===== src/rtl/imem_pkg.sv =====
// imem_pkg -- shared definitions for the loadable instruction memory.
//   NOP         : instruction returned whenever the fetch is not valid
//   imem_state_e: load state machine encoding (IDLE, LOAD, DONE)
//   idx_width() : word-index width for a given memory depth
package imem_pkg;

  localparam logic [31:0] NOP = 32'h0000_0000;

  typedef enum logic [1:0] {
    IDLE,
    LOAD,
    DONE
  } imem_state_e;

  // ceil(log2(depth)), minimum 1
  function automatic int unsigned idx_width(input int unsigned depth);
    int unsigned w;
    w = 0;
    for (int unsigned i = 0; i < 32; i++) begin
      if ((64'd1 << w) < 64'(depth)) w = w + 1;
    end
    return (w == 0) ? 1 : w;
  endfunction

endpackage


===== src/rtl/imem_byte_packer.sv =====
// imem_byte_packer -- assembles serial load bytes into 32-bit words.
//   clk, rst      : clock, asynchronous active-low reset
//   clear         : drop any partial word and restart at lane 0
//   accept        : data is taken this cycle
//   data, last    : incoming byte and end-of-image qualifier
//   word          : assembled word including the byte taken this cycle,
//                   unfilled lanes zero
//   word_done     : word is complete (4th byte or last) this cycle
module imem_byte_packer #(
  parameter int unsigned BIG_ENDIAN = 1
) (
  input  logic        clk,
  input  logic        rst,
  input  logic        clear,
  input  logic        accept,
  input  logic [7:0]  data,
  input  logic        last,
  output logic [31:0] word,
  output logic        word_done
);

  logic [1:0]  lane;
  logic [31:0] partial;
  logic [4:0]  shamt;

  // Big endian puts lane 0 at [31:24]; little endian at [7:0].
  assign shamt     = (BIG_ENDIAN != 0) ? {~lane, 3'b000} : {lane, 3'b000};
  assign word      = partial | ({24'b0, data} << shamt);
  assign word_done = accept & (last | (lane == 2'd3));

  always_ff @(posedge clk or negedge rst) begin
    if (!rst) begin
      lane    <= '0;
      partial <= '0;
    end else if (clear) begin
      lane    <= '0;
      partial <= '0;
    end else if (accept) begin
      if (word_done) begin
        lane    <= '0;
        partial <= '0;
      end else begin
        lane    <= lane + 2'd1;
        partial <= word;
      end
    end
  end

endmodule


===== src/rtl/imem_loadable.sv =====
// imem_loadable -- run-time loadable instruction memory for the MIPS core.
// Optional feature macro: IMEM_PARITY_EN (per-word even parity + parity_err).
//   clk, rst             : clock, asynchronous active-low reset
//   load_start           : pulse, (re)start a load at word 0
//   load_valid/byte/last : byte-serial load stream, accepted when load_ready
//   load_ready           : load port accepts a byte (state LOAD)
//   load_busy            : load in progress
//   load_done            : image complete, sticky until load_start/reset
//   load_words           : words written by the last/current load
//   pc                   : fetch byte address
//   instr                : combinational instruction at pc (NOP if invalid)
//   instr_valid          : instr comes from loaded memory
//   fetch_fault          : pc misaligned or beyond the loaded image
//   parity_err           : stored parity mismatch (IMEM_PARITY_EN only)
module imem_loadable
  import imem_pkg::*;
#(
  parameter int unsigned DEPTH      = 64,
  parameter int unsigned PC_W       = 32,
  parameter int unsigned BIG_ENDIAN = 1
) (
  input  logic                       clk,
  input  logic                       rst,
  input  logic                       load_start,
  input  logic                       load_valid,
  input  logic [7:0]                 load_byte,
  input  logic                       load_last,
  output logic                       load_ready,
  output logic                       load_busy,
  output logic                       load_done,
  output logic [idx_width(DEPTH):0]  load_words,
  input  logic [PC_W-1:0]            pc,
  output logic [31:0]                instr,
  output logic                       instr_valid,
  output logic                       fetch_fault
`ifdef IMEM_PARITY_EN
  ,
  output logic                       parity_err
`endif
);

  localparam int unsigned IDX_W = idx_width(DEPTH);
  localparam int unsigned WC_W  = IDX_W + 1;

  imem_state_e        state;
  logic               accept;
  logic               wr_en;
  logic [31:0]        wr_word;
  logic [IDX_W-1:0]   wr_idx;
  logic               last_slot;

  logic [31:0]        mem [DEPTH];
`ifdef IMEM_PARITY_EN
  logic               par_mem [DEPTH];
  logic               rd_par;
`endif

  logic [IDX_W-1:0]   rd_idx;
  logic [31:0]        rd_word;
  logic               aligned;
  logic               in_range;

  // Status flags are pure decodes of the state register.
  assign load_ready = (state == LOAD);
  assign load_busy  = (state == LOAD);
  assign load_done  = (state == DONE);

  // A byte offered together with load_start is dropped.
  assign accept    = load_valid & load_ready & ~load_start;
  assign wr_idx    = load_words[IDX_W-1:0];
  assign last_slot = (load_words == WC_W'(DEPTH - 1));

  imem_byte_packer #(
    .BIG_ENDIAN (BIG_ENDIAN)
  ) u_packer (
    .clk       (clk),
    .rst       (rst),
    .clear     (load_start),
    .accept    (accept),
    .data      (load_byte),
    .last      (load_last),
    .word      (wr_word),
    .word_done (wr_en)
  );

  always_ff @(posedge clk or negedge rst) begin
    if (!rst) begin
      state      <= IDLE;
      load_words <= '0;
    end else if (load_start) begin
      state      <= LOAD;
      load_words <= '0;
    end else if ((state == LOAD) && wr_en) begin
      load_words <= load_words + 1'b1;
      if (load_last || last_slot) state <= DONE;
    end
  end

  // Array is intentionally not reset; load_words == 0 hides stale content.
  always_ff @(posedge clk) begin
    if (wr_en) begin
      mem[wr_idx] <= wr_word;
`ifdef IMEM_PARITY_EN
      par_mem[wr_idx] <= ^wr_word;
`endif
    end
  end

  assign rd_idx   = pc[2 +: IDX_W];
  assign rd_word  = mem[rd_idx];
  assign aligned  = (pc[1:0] == 2'b00);
  assign in_range = ((pc >> 2) < PC_W'(load_words));
`ifdef IMEM_PARITY_EN
  assign rd_par   = par_mem[rd_idx];
`endif

  always_comb begin
    instr       = NOP;
    instr_valid = 1'b0;
    fetch_fault = 1'b0;
`ifdef IMEM_PARITY_EN
    parity_err  = 1'b0;
`endif
    if ((state == LOAD) || (load_words == '0)) begin
      instr = NOP;
    end else if (aligned && in_range) begin
`ifdef IMEM_PARITY_EN
      if ((^rd_word) != rd_par) begin
        parity_err = 1'b1;
      end else begin
        instr       = rd_word;
        instr_valid = 1'b1;
      end
`else
      instr       = rd_word;
      instr_valid = 1'b1;
`endif
    end else begin
      fetch_fault = 1'b1;
    end
  end

endmodule

===== config.mk =====
export PLATFORM = asap7
export DESIGN_NAME = imem_loadable
export DESIGN_NICKNAME = d
export VERILOG_FILES = /design/src/rtl/imem_pkg.sv /design/src/rtl/imem_byte_packer.sv /design/src/rtl/imem_loadable.sv
export SDC_FILE = /design/constraint.sdc
export NUM_CORES = 2
export LEC_CHECK = 0
export BUFFER_PORTS_ARGS = -buffer_cell BUFx2_ASAP7_75t_R
export CAP_MARGIN = 20
export CORE_ASPECT_RATIO = 2
export CORE_MARGIN = 1.5
export CORE_UTILIZATION = 50
export CORNER = TC
export DETAILED_ROUTE_END_ITERATION = 10
export PLACE_DENSITY = 0.76
export SYNTH_ARGS = -nofsm -noshare
export SYNTH_HDL_FRONTEND = slang
export SYNTH_SLANG_ARGS = --single-unit
export TNS_END_PERCENT = 20

===== constraint.sdc =====
# times in ps, capacitances in fF
create_clock -name clk -period 430 [get_ports clk]
set_clock_uncertainty 5 [all_clocks]
set_input_delay 21.5 -clock clk [delete_from_list [all_inputs] [get_ports clk]]
set_output_delay 21.5 -clock clk [all_outputs]
set_load 5 [all_outputs]

==> flow_summary.toml <==
[timing]
rsz0062_at_grt = "true"
finalHoldViolCount = 0
tns_ps = -2752
fmax_mhz = 1890
period_minus_slack_ps = 530
drv_slew = 0
maxSlewHeadroom = 0.341
setup_viol = 36
period_share = 1.23
tightest_slew_ps = 211
setup_ws_ps = -100

[floorplanning]
core_sq_um = 2850
die_w_um = 40.8
die_area_sq_um = 3210
dieHeight_um = 78.6
initial_utilization = 0.502
rows = 279
top_level_ports = 89

[worst_setup_path]
critPathCaptureType = "output pin"
slowest_stage = "DFFASRHQNx1"
path_cells = "AND2x2, OR3x1, OA211x2, OR3x2, BUFx12f, OAI22x1, BUFx3"
path_class = "reg -> out"
r2r_cells = 8
max_stage_delay_ps = 91
cp-start-kind = "register"
cp_data_required_time_ps = 404
arrival_ps = 504
path_max_fanout = 7

[clock_tree]
cts_sinks = 2091
clockBufferDepth = 3
cts_tree = "done"
clk_latency_ps = 121
clk_pin_slew_ps = 32
htreeDepth = 3
cts_buffers = 92
cts-root-buf = "BUFx16f"

[outcome]
outcome = "complete, but fails checks"
failed_checks = "negative setup slack"

[cells_and_area]
fin_cells = 11700
fin_nets = 10900
syn2layout_area_growth_pct = 5.88
drive_gt1_frac = 0.416
antenna_cells = 0
layout_commonest_cell = "NAND2x1"
final_cell_mix = "NAND2x1, OA21x2, DFFHQNx1"

[power_and_ir_drop]
powerDensity_nw_per_um2 = 8350
ir_worst_vdd_mv = 5.38
p_leak_nw = 1500

[detailed_routing]
m4_length_mm = 3.78
drc = 0
routedWlPerCell_um = 3.23
avgViaCountPerCell = 8.58
drt_iter0_drc = 2168
dr_wl_m3_mm = 21.1
dr.pass1.iters = 6
wl_m2_mm = 11.3
ant_nets = 0
wirelength_mm = 37.6
route.vias.total = 100000

[worst_hold_path]
holdPathStages = 6
hold_class = "in -> reg"

[placement]
dpl.cell_count = 11400
place_congestion = 0.615
place_ws_ps = -49.6
portBuffers = 88
hpwlAfterDp_mm = 26.1

[global_route]
grt_pass1_wl_mm = 54.2
grt_usage = 0.136
grt_max_degree = 109
grt_pass1_vias = 89800
overflow = 0

[synth]
synth_area_per_cell_sq_um = 0.130
yosysSeqAreaShare = 0.429
synth-seq-cells = 2091
netlist_instances = 11000
ys_types = 35
ys_warn_count = 1
synth_area_sq_um = 1430

[run]
cap_violations = 0
==> power breakdown <==
| group | internal [W] | switching (W) |
|---|---|---|
| sequential | 0.00605 | 0.000243 |
| clock | 0.00270 | 0.00202 |
| combinational | 0.000876 | 0.000754 |
==> cell usage after synthesis <==
cell type / n / area share
OA21x2: 2181 / 0.16
AO221x1: 37 / 0.0038
OAI21x1: 72 / 0.0059
TIEHIx1: 1 / 0.000031
AOI21x1: 26 / 0.0021
BUFx6f: 25 / 0.0025
NOR2x2: 1 / 0.00010
XNOR2x2: 2 / 0.00022
OA211x2: 797 / 0.065
AND4x1: 1 / 0.000071
OA22x2: 2 / 0.00020
DFFASRHQNx1: 43 / 0.011
OR4x1: 149 / 0.011
AO21x1: 274 / 0.017
NOR2x1: 30 / 0.0018
AO32x1: 8 / 0.00065
AOI211x1: 126 / 0.015
AO33x2: 23 / 0.0023
BUFx3: 180 / 0.011
OR3x2: 1 / 0.000071
INVx1: 649 / 0.020
AND3x1: 72 / 0.0044
BUFx12f: 3 / 0.00055
OA221x2: 5 / 0.00082
OR5x1: 4 / 0.00033
BUFx2: 886 / 0.045
DFFHQNx1: 2048 / 0.42
INVx2: 1 / 0.000041
OA33x2: 23 / 0.0023
OR2x2: 212 / 0.013
OAI22x1: 25 / 0.0025
NAND2x1: 2744 / 0.17
BUFx4f: 11 / 0.00090
OR3x1: 97 / 0.0059
AND2x2: 216 / 0.013
==> state kept, by name (all words and copies together), names as in the netlist <==
register	cells
u_packer.lane	2
load_words	7
state	2
u_packer.partial	32
mem	2048
==> repair_timing <==
action,in CTS,in global routing
pin swaps,20,14
endpoints found under the setup margin,66,129
hold buffers,72,0
resized for setup,58,22
setup buffers,21,4
gates cloned,1,0
hold endpoints to repair,873,0
==> routing by layer <==
layer / up-vias / part of all wire / GRT usage
M7: - / 0 / 0
M6: 0 / 0.000080 / 0
M5: 8 / 0.039 / 0.0352
M4: 634 / 0.10 / 0.0207
M3: 6379 / 0.56 / 0.326
M2: 56700 / 0.30 / 0.268
M1: 36300 / - / -
==> stage by stage <==
stage          hold slack, ps  area [sq um]  utilization  power [W]
2_1_floorplan           -4.66          1430            -    0.00783
3_3_place_gp             37.4          1450        0.509    0.00807
3_5_place_dp             37.3          1450        0.509    0.00809
4_1_cts                 0.264          1510        0.532     0.0126
5_1_grt                  25.3          1510        0.532     0.0128
6_report                 28.4          1510        0.532     0.0126
==> kinds of logic (layout without fill, tap and decap cells) <==
group | count (synthesis) | count (layout) | synth area share
AO/OA/AOI/OAI | 3599 | 3599 | 0.273
XOR/XNOR | 2 | 2 | 0.000224
AND/OR/NAND/NOR | 3527 | 3527 | 0.217
buffers and inverters | 1755 | 1695 | 0.0800
other | 1 | 43 | 0.0000306
flip-flops | 2091 | 2091 | 0.429
==> final cells by class <==
type                       instances  area [sq um]
inverter                         650          28.6
fill                           13300          1330
clock buffer                     145          51.3
tap                              698          20.4
timing repair buffer             875          92.7
sequential                      2091           613
tie                               43          1.88
multi-input combinational       7128           703
clock inverter                    25          3.03
==> path summary, 6_finish.rpt <==
| kind | to | start | slack [ps] |
|---|---|---|---|
| worst min-delay path | mem[1][30] | load_byte[6] | 28 |
| worst min register to register | mem[61][24] | mem[61][24] | 60 |
| max in group asynchronous | u_packer.partial[28] | rst | 319 |
| min in group asynchronous | u_packer.partial[22] | rst | 46 |
| worst max register to register | mem[36][10] | state[1] | -0.4 |
| worst max-delay path | instr[9] | load_words[5] | -100 |
==> critical path: cells and delay by family (launching register included) <==
family,cells,cell delay (ps)
buf+inv,2,64
flops,1,91
simple gates,3,119
compound gates,2,86
(Power assumes the default switching activity.)
